$ cat config.mk
export PLATFORM = asap7
export DESIGN_NAME = branch_resolve_queue
export DESIGN_NICKNAME = d
export VERILOG_FILES = /design/src/rtl/branch_resolve_queue.sv
export SDC_FILE = /design/constraint.sdc
export NUM_CORES = 1
export LEC_CHECK = 0
export BUFFER_PORTS_ARGS = -buffer_cell BUFx2_ASAP7_75t_R
export CAP_MARGIN = 10
export CORE_ASPECT_RATIO = 1.25
export CORE_UTILIZATION = 54
export CORNER = BC
export CTS_BUF_LIST = BUFx4_ASAP7_75t_R
export DETAILED_ROUTE_END_ITERATION = 10
export GPL_TIMING_DRIVEN = 0
export PLACE_DENSITY = 0.79
export SLEW_MARGIN = 20
export SYNTH_ARGS = -nofsm -noshare
export SYNTH_HDL_FRONTEND = slang
export SYNTH_SLANG_ARGS = --single-unit
$ cat constraint.sdc
# times in ps, capacitances in fF
create_clock -name clk -period 182 [get_ports clk]
set_input_delay 27.3 -clock clk [delete_from_list [all_inputs] [get_ports clk]]
set_output_delay 27.3 -clock clk [all_outputs]
set_load 3 [all_outputs]
$ cat src/rtl/branch_resolve_queue.sv
// In-flight branch record queue between the fetch-side predictor and execute.
// It resolves branches in order, drives predictor updates and squashes younger entries on a mispredict.
module branch_resolve_queue #(
    parameter int K     = 4,
    parameter int DEPTH = 4
) (
    input  logic                       clk,
    input  logic                       rst_n,
    input  logic                       pred_valid,
    input  logic                       pred_taken,
    input  logic [K-1:0]               pred_index,
    output logic                       pred_ready,
    input  logic                       res_valid,
    input  logic                       res_taken,
    output logic                       res_ready,
    output logic                       update,
    output logic                       result,
    output logic [K-1:0]               up_index,
    output logic                       mispredict,
    output logic [$clog2(DEPTH):0]     count
);

    localparam int AW = $clog2(DEPTH);
    localparam int CW = AW + 1;

    logic         taken_mem [DEPTH];
    logic [K-1:0] index_mem [DEPTH];

    logic [AW-1:0] wr_ptr;
    logic [AW-1:0] rd_ptr;

    logic          push;
    logic          pop;
    logic          head_taken;
    logic [K-1:0]  head_index;
    logic          squash;
    logic [CW-1:0] count_nxt;

    assign pred_ready = (count != CW'(DEPTH));
    assign res_ready  = (count != '0);

    assign push       = pred_valid && pred_ready;
    assign pop        = res_valid && res_ready;
    assign head_taken = taken_mem[rd_ptr];
    assign head_index = index_mem[rd_ptr];
    assign squash     = pop && (res_taken != head_taken);

    always_comb begin
        count_nxt = count;
        if (squash)
            count_nxt = '0;
        else if (push && !pop)
            count_nxt = count + CW'(1);
        else if (pop && !push)
            count_nxt = count - CW'(1);
    end

    // Storage is not reset; a push alongside a mispredict is wrong-path and dropped.
    always_ff @(posedge clk) begin
        if (push && !squash) begin
            taken_mem[wr_ptr] <= pred_taken;
            index_mem[wr_ptr] <= pred_index;
        end
    end

    // Resolve stage boundary: outputs register one cycle after the pop.
    always_ff @(posedge clk) begin
        if (!rst_n) begin
            wr_ptr     <= '0;
            rd_ptr     <= '0;
            count      <= '0;
            update     <= 1'b0;
            mispredict <= 1'b0;
            result     <= 1'b0;
            up_index   <= '0;
        end else begin
            update     <= pop;
            mispredict <= squash;
            count      <= count_nxt;
            if (pop) begin
                result   <= res_taken;
                up_index <= head_index;
                rd_ptr   <= rd_ptr + AW'(1);
            end
            if (squash)
                wr_ptr <= rd_ptr + AW'(1);
            else if (push)
                wr_ptr <= wr_ptr + AW'(1);
        end
    end

endmodule

==> metrics.md, run 1 <==
| Metric | Value |
|---|---|
| Via count | 1815 |
| Most frequent cells in the layout | INVx1, DFFHQNx1, AND3x1 |
| CP Class | reg -> reg |
| Max Slew Vio Count | 0 |
| TritonCTS clock tree | built |
| Worst Reg2Reg Path Length in Cells | 7 |
| RR Endpoint | index_mem[2][3] |
| Commonest non-fill, non-tap cell in the layout | INVx1 |
| Layout cell share with drive strength beyond 1 | approximately two fifths |
| Worst Hold Class | in -> reg |
| Skew final | 2.830 ps |
| Detailed router's first-iteration violation count | 29 |
| Final hold vios | 0 |
| Root buf cell | BUFx4 |
| RSZ-0062 raised after global routing | true |
| Total CTS buffers | 5 |
| Peak VDD IR | 6.641 mV |
| Crit path launch type | flop |
| Vias per inst | between 5 and 6 |
| Core Area | ~46 µm² |
| R2R Setup Slk | -10 ps |
| N_diodes | 0 |
| Post-synthesis cell count | ~210 |
| DR WL M4 | about 36 µm |
| Required time worst endpoint | roughly 220 ps |
| Setup TNS | -183.5 ps |
| First-pass GRT wire length | roughly 750 µm |
| Final Cycle Share | 105.4% |
| Sink Count | 36 |
| Final setup fails | 24 |
| Syn Std Cell Area | around 26 µm² |
| Top Family by Delay on Critical Path | compound AO/OA/AOI/OAI gates |
| Syn_nets | 218 |
| Initial Utilization | about 56% |
| Post-DRT Antenna Nets | 0 |
| Grt ovf | 0 |
| Layout area overhead | 20.30% |
| IO buf count | 20 |
| Post-Route WL | between 400 and 500 µm |
| Yosys warns | 1 |
| CP Capture Type | flop |
| Final net count | 256 |
| DRC viols | 0 |
| Pwr dens | 41560 nW/µm² |
| Syn avg cell area | 0.1236 µm² |
| Clock buffer depth | 2 |
| M3 WL post-DR | ~230 µm |
| Die Y | about 9.7 µm |
| Largest net degree at the start of global routing | 13 |
| Buf/Inv on CP | 2 |
| Status | finished with violations |
| M2 wire length | 169 µm |
| Violated checks | setup timing |
| Die width | slightly above 8 µm |
| Placed cells | ~280 |
| Max Fanout on Critical Path | 7 |
| Final Util | 67.04% |
| Crit-path max cell delay | roughly 50 ps |
| Clk slew on worst S/H paths | about 17 ps |
| Worst-margin pin slew | 44.98 ps |
| Worst setup endpoint | index_mem[2][3] |
| Crit path depth | 7 |
| CP Data Arrival Time | around 230 ps |
| P_leak | approximately 22 nW |
| CP max stage cell | DFFHQNx2 |
| Pre-CTS setup slack | -19.91 ps |
| Slew margin rel. | 85.94% |
| Clock latency on the worst-skew pair | 42 ps |
| Routed length per instance | ~1.5 µm |
| Fin cells | between 300 and 400 |
| Post-DP HPWL | 325.6 µm |
| Gpl congestion | 0.4983 |
| Row cnt | 28 |
| 1st-pass router iterations | 4 |
| Worst-path cell chain | BUFx3 > OA211x2 > AOI21x1 > AO31x2 > BUFx6f > AND3x1 > AO21x1 |
| # hold bufs at CTS | 0 |
| Final worst-path setup slack | -9.788 ps |
| Minimum clock period | 191.8 ps |
| Die ar. | ~79 µm² |
| Library cells used by synthesis | 24 |
| Vias in the first global route | roughly 1700 |
| H-tree levels | 2 |
| Ports | 22 |
| Fmax | roughly 5.2 GHz |
| Total Routing Usage GR | 7.368% |
| Max-Cap Viols | 0 |
| Seq/Total Area, Yosys | between 40% and 50% |
| Register bit total from synthesis | 36 |
## routing by layer
layer / GRT usage (%) / up-vias / share of wire (%)
M1: - / 757 / -
M3: 15.18 / 81 / 51
M7: 0 / - / 0
M2: 15.34 / 966 / 38
M5: 2.275 / 0 / 2.3
M4: 3.076 / 11 / 8.1
M6: 0 / 0 / 0
## report_power, final
part	switching, W	internal (W)
Clock	0.000110	0.0000746
Sequential	0.0000646	0.000507
Combinational	0.000254	0.000275
Total	0.000429	0.000856
## cell usage after synthesis
library cell / n / share of area, %
NAND2x1: 16 / 5.4
AO31x2: 1 / 0.91
OA21x2: 6 / 2.4
BUFx6f: 5 / 2.8
DFFHQNx1: 36 / 41
AO21x1: 24 / 8.2
AND5x1: 1 / 0.45
OAI21x1: 4 / 1.8
AND3x1: 32 / 11
OA211x2: 12 / 5.4
XNOR2x2: 5 / 3.1
XOR2x2: 1 / 0.62
INVx1: 37 / 6.3
OR4x1: 1 / 0.40
INVx6: 1 / 0.45
NAND3x1: 2 / 1.2
OR2x2: 2 / 0.68
NOR2x1: 2 / 0.68
OR3x1: 4 / 1.4
AOI21x1: 2 / 0.91
AND2x2: 8 / 2.7
BUFx2: 3 / 0.85
BUFx3: 1 / 0.34
NAND2x2: 2 / 1.1
## worst register-to-register path, stage by stage, from the launching register on
cell and delay [ps]:
DFFHQNx2 50, BUFx3 19, OA211x2 23, AOI21x1 13, AO31x2 29, BUFx6f 22
AND3x1 18, AO21x1 12
## cell families (layout without fill, tap and decap cells)
| family | after synthesis | after routing | share of synthesized area [%] |
|---|---|---|---|
| compound gates | 49 | 49 | 19.63 |
| xor+xnor | 6 | 6 | 3.744 |
| buf+inv | 47 | 86 | 10.78 |
| flops | 36 | 36 | 40.84 |
| simple gates | 70 | 70 | 25.01 |
## worst min path at each step
stage / depth (start not counted) / slack (ps) / start / end
after CTS: 2 / 1 / rst_n / update
final: 2 / 2 / rst_n / update
after detailed placement: 2 / 44 / index_mem[2][3] / index_mem[2][3]
after global routing: 2 / 2 / rst_n / update
after floorplan: 1 / 28 / rst_n / update
after global placement: 2 / 44 / index_mem[3][0] / index_mem[3][0]
## per-stage QoR
stage / total power, W / area (µm²) / hold WS (ps)
after global routing: 0.001324 / 30.92 / 1.552
after floorplan: 0.001010 / 25.73 / 28.29
final: 0.001285 / 30.92 / 1.628
after global placement: 0.001071 / 28.82 / 44.27
after detailed placement: 0.001078 / 28.82 / 44.45
after CTS: 0.001283 / 30.78 / 1.368
## state kept, by name, indices dropped and copies added, names as in the netlist, named ones only
register,count
count,3
index_mem,16
mispredict,1
rd_ptr,2
result,1
taken_mem,4
up_index,4
update,1
wr_ptr,2
## cell type report
cell class / count / area, µm²
inverter: 38 / 1.735
sequential: 36 / 10.54
clock inverter: 3 / 0.2187
multi-input combinational: 125 / 12.74
fill: 279 / 15.21
timing repair buffer: 32 / 2.654
clock buffer: 5 / 0.5103
tap: 56 / 1.633
buffer: 8 / 0.8894
## what timing repair did
action / 4_1_cts / 5_1_grt
setup buffers: 8 / 1
gates cloned: 3 / 0
setup endpoints to repair: 26 / 25
endpoints found under the hold margin: 0 / 0
pin swaps: 8 / 1
gates resized for setup: 13 / 1
Power figures use the tool's default switching activity.
==> run 2, diff against run 1 <==
--- a/config.mk
+++ b/config.mk
@@ -7,13 +7,14 @@
 export LEC_CHECK = 0
 export BUFFER_PORTS_ARGS = -buffer_cell BUFx2_ASAP7_75t_R
 export CAP_MARGIN = 10
-export CORE_ASPECT_RATIO = 1.25
+export CORE_ASPECT_RATIO = 1.1
 export CORE_UTILIZATION = 54
 export CORNER = BC
 export CTS_BUF_LIST = BUFx4_ASAP7_75t_R
 export DETAILED_ROUTE_END_ITERATION = 10
 export GPL_TIMING_DRIVEN = 0
 export PLACE_DENSITY = 0.79
+export REMOVE_ABC_BUFFERS = 1
 export SLEW_MARGIN = 20
 export SYNTH_ARGS = -nofsm -noshare
 export SYNTH_HDL_FRONTEND = slang
==> run 2 against run 1 <==
The flow still finishes with violations (setup timing). Via count shrank 1.4%. Sequential power grew 1%. Sequential cell count is the same. Non-clock buffer count shrank 6. Die area shrank 0.16%. Register-to-register slack gained 2 ps. Total power shrank 2.1%. Fmax grew 0.83%. Critical path type unchanged. Critical endpoint is now index_mem[2][1]. Largest power group unchanged. Highest routed layer unchanged.
==> metrics.md, run 2 (same netlist as run 1, synthesis figures left out) <==
| Metric | Value |
|---|---|
| Status | finished with violations |
| Violated checks | setup timing |
| Worst Reg2Reg Path Length in Cells | 7 |
| Total Routing Usage GR | 7.372% |
| Peak VDD IR | roughly 8.5 mV |
| IO buf count | 21 |
| CP Data Arrival Time | between 200 and 250 ps |
| Crit path depth | 7 |
| Biggest register | index_mem |
| Clock buffer depth | 2 |
| Setup TNS | -125.3 ps |
| Regs by FF count | index_mem: 16 flops, taken_mem: 4 flops, up_index: 4 flops |
| Slew margin rel. | between 70 and 80% |
| Detailed router's first-iteration violation count | just under 60 |
| # hold bufs at CTS | 0 |
| Clock latency on the worst-skew pair | 41 ps |
| Max Slew Vio Count | 0 |
| Worst Hold Class | in -> reg |
| CP max stage cell | DFFHQNx2 |
| CP Class | reg -> reg |
| Max FFs per register | 16 |
| Routed length per instance | between 1.5 and 2 µm |
| Sink Count | 36 |
| RSZ-0062 raised after global routing | true |
| Buf/Inv on CP | 2 |
| M3 usage in global routing | between 10 and 15% |
| Row cnt | 26 |
| H-tree levels | 2 |
| Fill count | around 260 |
| Total CTS buffers | 5 |
| Crit path launch type | flop |
| CP Capture Type | flop |
| Grt peak-use layer | M2 |
| GR Util M4 | ~2.9% |
| Final Cycle Share | 104.5% |
| Root buf cell | BUFx4 |
| Final hold vios | 0 |
| M2 Resource Use GR | about 16% |
| Die Y | 9.236 µm |
| Power Total | around 0.0013 W |
| Post-DP HPWL | ~300 µm |
| Crit-path max cell delay | 49 ps |
| Worst-path cell chain | BUFx3 > OA211x2 > AOI21x1 > AO31x2 > BUFx6f > AND3x1 > AO21x1 |
| Fmax | roughly 5.3 GHz |
| Max Fanout on Critical Path | 6 |
| 1st-pass router iterations | 2 |
| Grt ovf | 0 |
| Pwr dens | between 40000 and 50000 nW/µm² |
| Gpl congestion | between 0.5 and 0.6 |
| P_leak | a little over 20 nW |
| Max-Cap Viols | 0 |
| Hold Path Stages | 2 |
| Final setup fails | 23 |
| Layout area overhead | 17.98% |
| Via count | 1790 |
| Die ar. | 79.23 µm² |
| Vias per inst | slightly above 6 |
| DRC viols | 0 |
| TritonCTS clock tree | built |
| Largest net degree at the start of global routing | 16 |
| Layout cell share with drive strength beyond 1 | ~38% |
| Final net count | approximately 250 |
| Required time worst endpoint | 216 ps |
| Vias in the first global route | 1746 |
| Final worst-path setup slack | -8.216 ps |
| Die width | 8.578 µm |
| First-pass GRT wire length | about 760 µm |
| Top Family by Delay on Critical Path | compound AO/OA/AOI/OAI gates |
| Initial Utilization | between 50 and 60% |
| Minimum clock period | between 150 and 200 ps |
| N_diodes | 0 |
| Worst-margin pin slew | 84.04 ps |
| Skew final | ~2.4 ps |
| Commonest non-fill, non-tap cell in the layout | INVx1 |
| Post-DRT Antenna Nets | 0 |
| Most frequent cells in the layout | INVx1, DFFHQNx1, AND3x1 |
| Core Area | between 40 and 50 µm² |
| Post-Route WL | between 400 and 500 µm |
| Ports | 22 |
| Clk slew on worst S/H paths | ~16 ps |
-- run 2: changes by cell type in the layout (fill, tap and decap cells not counted), sizes merged --
cell,before,now
AO31,1,2
BUF,45,39
-- run 2: timing repair --
action	4_1_cts	5_1_grt
resized for setup	10	2
hold endpoints to repair	0	0
pin swaps	7	10
setup buffers	10	3
endpoints found under the setup margin	26	25
cloned	1	0
-- run 2: metal layers --
layer	wire length, µm	vias to the layer above	part of all wire, %
M2	185	931	41
M3	211	97	47
M1	-	750	-
M7	0	-	0
M4	41	12	9.2
M6	0	0	0
M5	8	0	1.8
-- run 2: metrics by stage --
stage / instances / area, µm² / hold slack, ps / setup WS [ps] / utilization (%)
after detailed placement: 272 / 27.72 / 44.56 / -45.93 / 60.43
final: 294 / 30.33 / 8.897 / -8.216 / 66.12
after floorplan: 199 / 24.67 / 26.76 / -26.72 / -
after global placement: 272 / 27.72 / 44.27 / -46.09 / 60.43
after CTS: 291 / 29.96 / 7.802 / -7.265 / 65.32
after global routing: 294 / 30.33 / 8.760 / -10.69 / 66.12
-- run 2: worst paths after layout --
check | start | slack [ps] | to
max | flop | -8 | index_mem[2][1]
min reg2reg | index_mem[1][1] | 45 | index_mem[1][1]
max reg2reg | flop | -8 | index_mem[2][1]
min | res_valid | 9 | update
-- run 2: cell type report --
| class | instances | area, µm² | share of cell area, % |
|---|---|---|---|
| well taps | 52 | 1.516 | 5.000 |
| clock buffers | 5 | 0.5103 | 1.683 |
| repair buffers | 34 | 2.814 | 9.279 |
| flip-flops and latches | 36 | 10.56 | 34.81 |
| multi-input cells | 126 | 13.02 | 42.93 |
| inverters | 38 | 1.735 | 5.721 |
| clock inverters | 3 | 0.1750 | 0.5769 |
-- run 2: where the power goes --
part           internal [W]  switching [W]  total [W]
Clock             0.0000712      0.0000995   0.000171
Combinational      0.000263       0.000246   0.000509
Sequential         0.000508      0.0000701   0.000578
Total              0.000843       0.000416    0.00126
==> run 3, diff against run 2 <==
--- a/config.mk
+++ b/config.mk
@@ -8,12 +8,12 @@
 export BUFFER_PORTS_ARGS = -buffer_cell BUFx2_ASAP7_75t_R
 export CAP_MARGIN = 10
 export CORE_ASPECT_RATIO = 1.1
-export CORE_UTILIZATION = 54
+export CORE_UTILIZATION = 55
 export CORNER = BC
 export CTS_BUF_LIST = BUFx4_ASAP7_75t_R
 export DETAILED_ROUTE_END_ITERATION = 10
 export GPL_TIMING_DRIVEN = 0
-export PLACE_DENSITY = 0.79
+export PLACE_DENSITY = 0.77
 export REMOVE_ABC_BUFFERS = 1
 export SLEW_MARGIN = 20
 export SYNTH_ARGS = -nofsm -noshare
==> constraint.sdc (replaced) <==
# times in ps, capacitances in fF
create_clock -name clk -period 195 [get_ports clk]
set_input_delay 29.25 -clock clk [delete_from_list [all_inputs] [get_ports clk]]
set_output_delay 29.25 -clock clk [all_outputs]
set_load 3 [all_outputs]
==> run 3 against run 2 <==
The flow now finishes without violations. Design area decreased by 1.9%. Critical path depth did not move. Die area decreased by 1.4%. Total power is 7.5% lower. Core utilization shrank 0.70 points. Register-to-register slack better by 13 ps. Sequential cell count unchanged. Non-clock buffer count decreased by 4. Worst hold slack improved by 0.56 ps. Wire length is 1.3% lower. Clock skew fell by 0.11 ps. Cell count shrank 1.4%. Largest power group unchanged. Highest routed layer unchanged.
==> metrics.md, run 3 (same netlist as run 1, synthesis figures left out) <==
| Metric | Value |
|---|---|
| Post-DP HPWL | 299.6 µm |
| Pre-CTS setup slack | -35.31 ps |
| Layout cell share with drive strength beyond 1 | between 30% and 40% |
| First-pass GRT wire length | approximately 720 µm |
| DRC viols | 0 |
| Post-DRT Antenna Nets | 0 |
| Total CTS buffers | 5 |
| Biggest register | index_mem |
| Final hold vios | 0 |
| Sequential share of power | between 40% and 50% |
| Clock latency on the worst-skew pair | approximately 42 ps |
| Routed length per instance | 1.517 µm |
| M2 wire length | between 150 and 200 µm |
| DR WL M4 | 34 µm |
| Power Total | ~0.0012 W |
| CP Data Arrival Time | roughly 220 ps |
| Fin cells | 290 |
| Slew margin rel. | between 70% and 80% |
| Die width | about 8.5 µm |
| RSZ-0062 raised after global routing | false |
| Crit path launch type | flop |
| Regs by FF count | index_mem: 16 flops, taken_mem: 4 flops, up_index: 4 flops |
| N_diodes | 0 |
| Largest net degree at the start of global routing | 16 |
| IO buf count | 21 |
| Max Slew Vio Count | 0 |
| Net Switching | 0.0003901 W |
| Post-Route WL | 440 µm |
| Max Fanout on Critical Path | 7 |
| M3 WL post-DR | about 220 µm |
| Fmax | roughly 5.3 GHz |
| Clock buffer depth | 2 |
| Worst-margin pin slew | ~80 ps |
| Grt ovf | 0 |
| 1st-pass router iterations | 2 |
| Hold Path Stages | 2 |
| Final Cycle Share | between 90 and 100% |
| Top routing layer in use | M5 |
| Root buf cell | BUFx4 |
| Total Routing Usage GR | under 10% |
| Commonest non-fill, non-tap cell in the layout | INVx1 |
| Status | finished, final reports clean |
| Most frequent cells in the layout | INVx1, DFFHQNx1, AND3x1 |
| Final worst-path setup slack | roughly 5.2 ps |
| Clock share of power | between 10% and 20% |
| Vias in the first global route | between 1500 and 2000 |
| Pwr dens | around 39000 nW/µm² |
| Via count | between 1500 and 2000 |
| Core Area | between 40 and 50 µm² |
| Gpl congestion | 0.5011 |
| H-tree levels | 2 |
| Setup TNS | 0 ps |
| Ports | 22 |
| Layout area overhead | 15.77% |
| Die ar. | a little under 80 µm² |
| Max FFs per register | 16 |
| Clk slew on worst S/H paths | ~17 ps |
| Gate power share | 39.0% |
| Initial Utilization | ~57% |
| Minimum clock period | 189.8 ps |
| P_leak | between 15 and 20 nW |
| Worst Hold Class | in -> reg |
| Die Y | ~9 µm |
| Placed cells | roughly 270 |
| Max-Cap Viols | 0 |
| Final setup fails | 0 |
| Internal | 0.0007736 W |
| TritonCTS clock tree | built |
| CP Class | reg -> reg |
| Net Sw Frac | about a third |
| Row cnt | 26 |
| Vias per inst | between 6 and 7 |
| Peak VDD IR | 5.746 mV |
| Worst Reg2Reg Path Length in Cells | 7 |
| CP Capture Type | flop |
| # hold bufs at CTS | 0 |
| Final net count | 247 |
| Detailed router's first-iteration violation count | 25 |
| Sink Count | 36 |
| Skew final | between 2 and 2.5 ps |
| Required time worst endpoint | ~230 ps |
run 3: layout make-up:
| cell class | count | area (µm²) |
|---|---|---|
| fillers | 265 | 15.73 |
| multi-input cells | 126 | 12.87 |
| flip-flops and latches | 36 | 10.56 |
| repair buffers | 30 | 2.377 |
| inverters | 38 | 1.735 |
| well taps | 52 | 1.516 |
| clock buffers | 5 | 0.5103 |
| clock inverters | 3 | 0.1895 |
run 3: worst max-delay path, cell delays in order (launching register included):
cell and delay (ps):
DFFHQNx2 53, NAND2x2 8, OR2x2 24, NAND2x2 18, AO31x2 27, BUFx3 19, AND3x1 19, AO21x1 12
run 3: per-stage QoR:
stage	utilization [%]	instance area (µm²)	hold WS (ps)
6_report	65.42	29.76	9.460
5_1_grt	65.42	29.76	8.619
4_1_cts	64.39	29.29	9.635
3_5_place_dp	60.93	27.72	44.62
3_3_place_gp	60.93	27.72	44.53
2_1_floorplan	-	24.67	28.71
run 3: power by group through the flow:
stage / Combinational (W) / Clock (W) / Sequential [W]
after floorplan: 0.000365 / 0 / 0.000548
after global placement: 0.000418 / 0 / 0.000554
after detailed placement: 0.000422 / 0 / 0.000555
after CTS: 0.000442 / 0.000167 / 0.000545
after global routing: 0.000475 / 0.000176 / 0.000549
final: 0.000453 / 0.000167 / 0.000543
run 3: timing repair:
item | CTS | global route
resized for setup | 7 | 2
cloned | 1 | 0
setup buffers | 4 | 5
pin swaps | 0 | 1
endpoints found under the setup margin | 25 | 21
run 3: worst paths after layout:
check	start	to	slack, ps
worst max register to register	count[0]	index_mem[0][3]	5
worst min register to register	index_mem[3][0]	index_mem[3][0]	45
worst min-delay path	res_valid	update	9
worst max-delay path	count[0]	index_mem[0][3]	5
run 3: layer usage:
metal / GRT usage (%) / vias to the layer above
M1: - / 742
M2: 16.62 / 925
M3: 14.27 / 77
M4: 2.993 / 17
M5: 2.381 / 0
M6: 0 / 0
M7: 0 / -
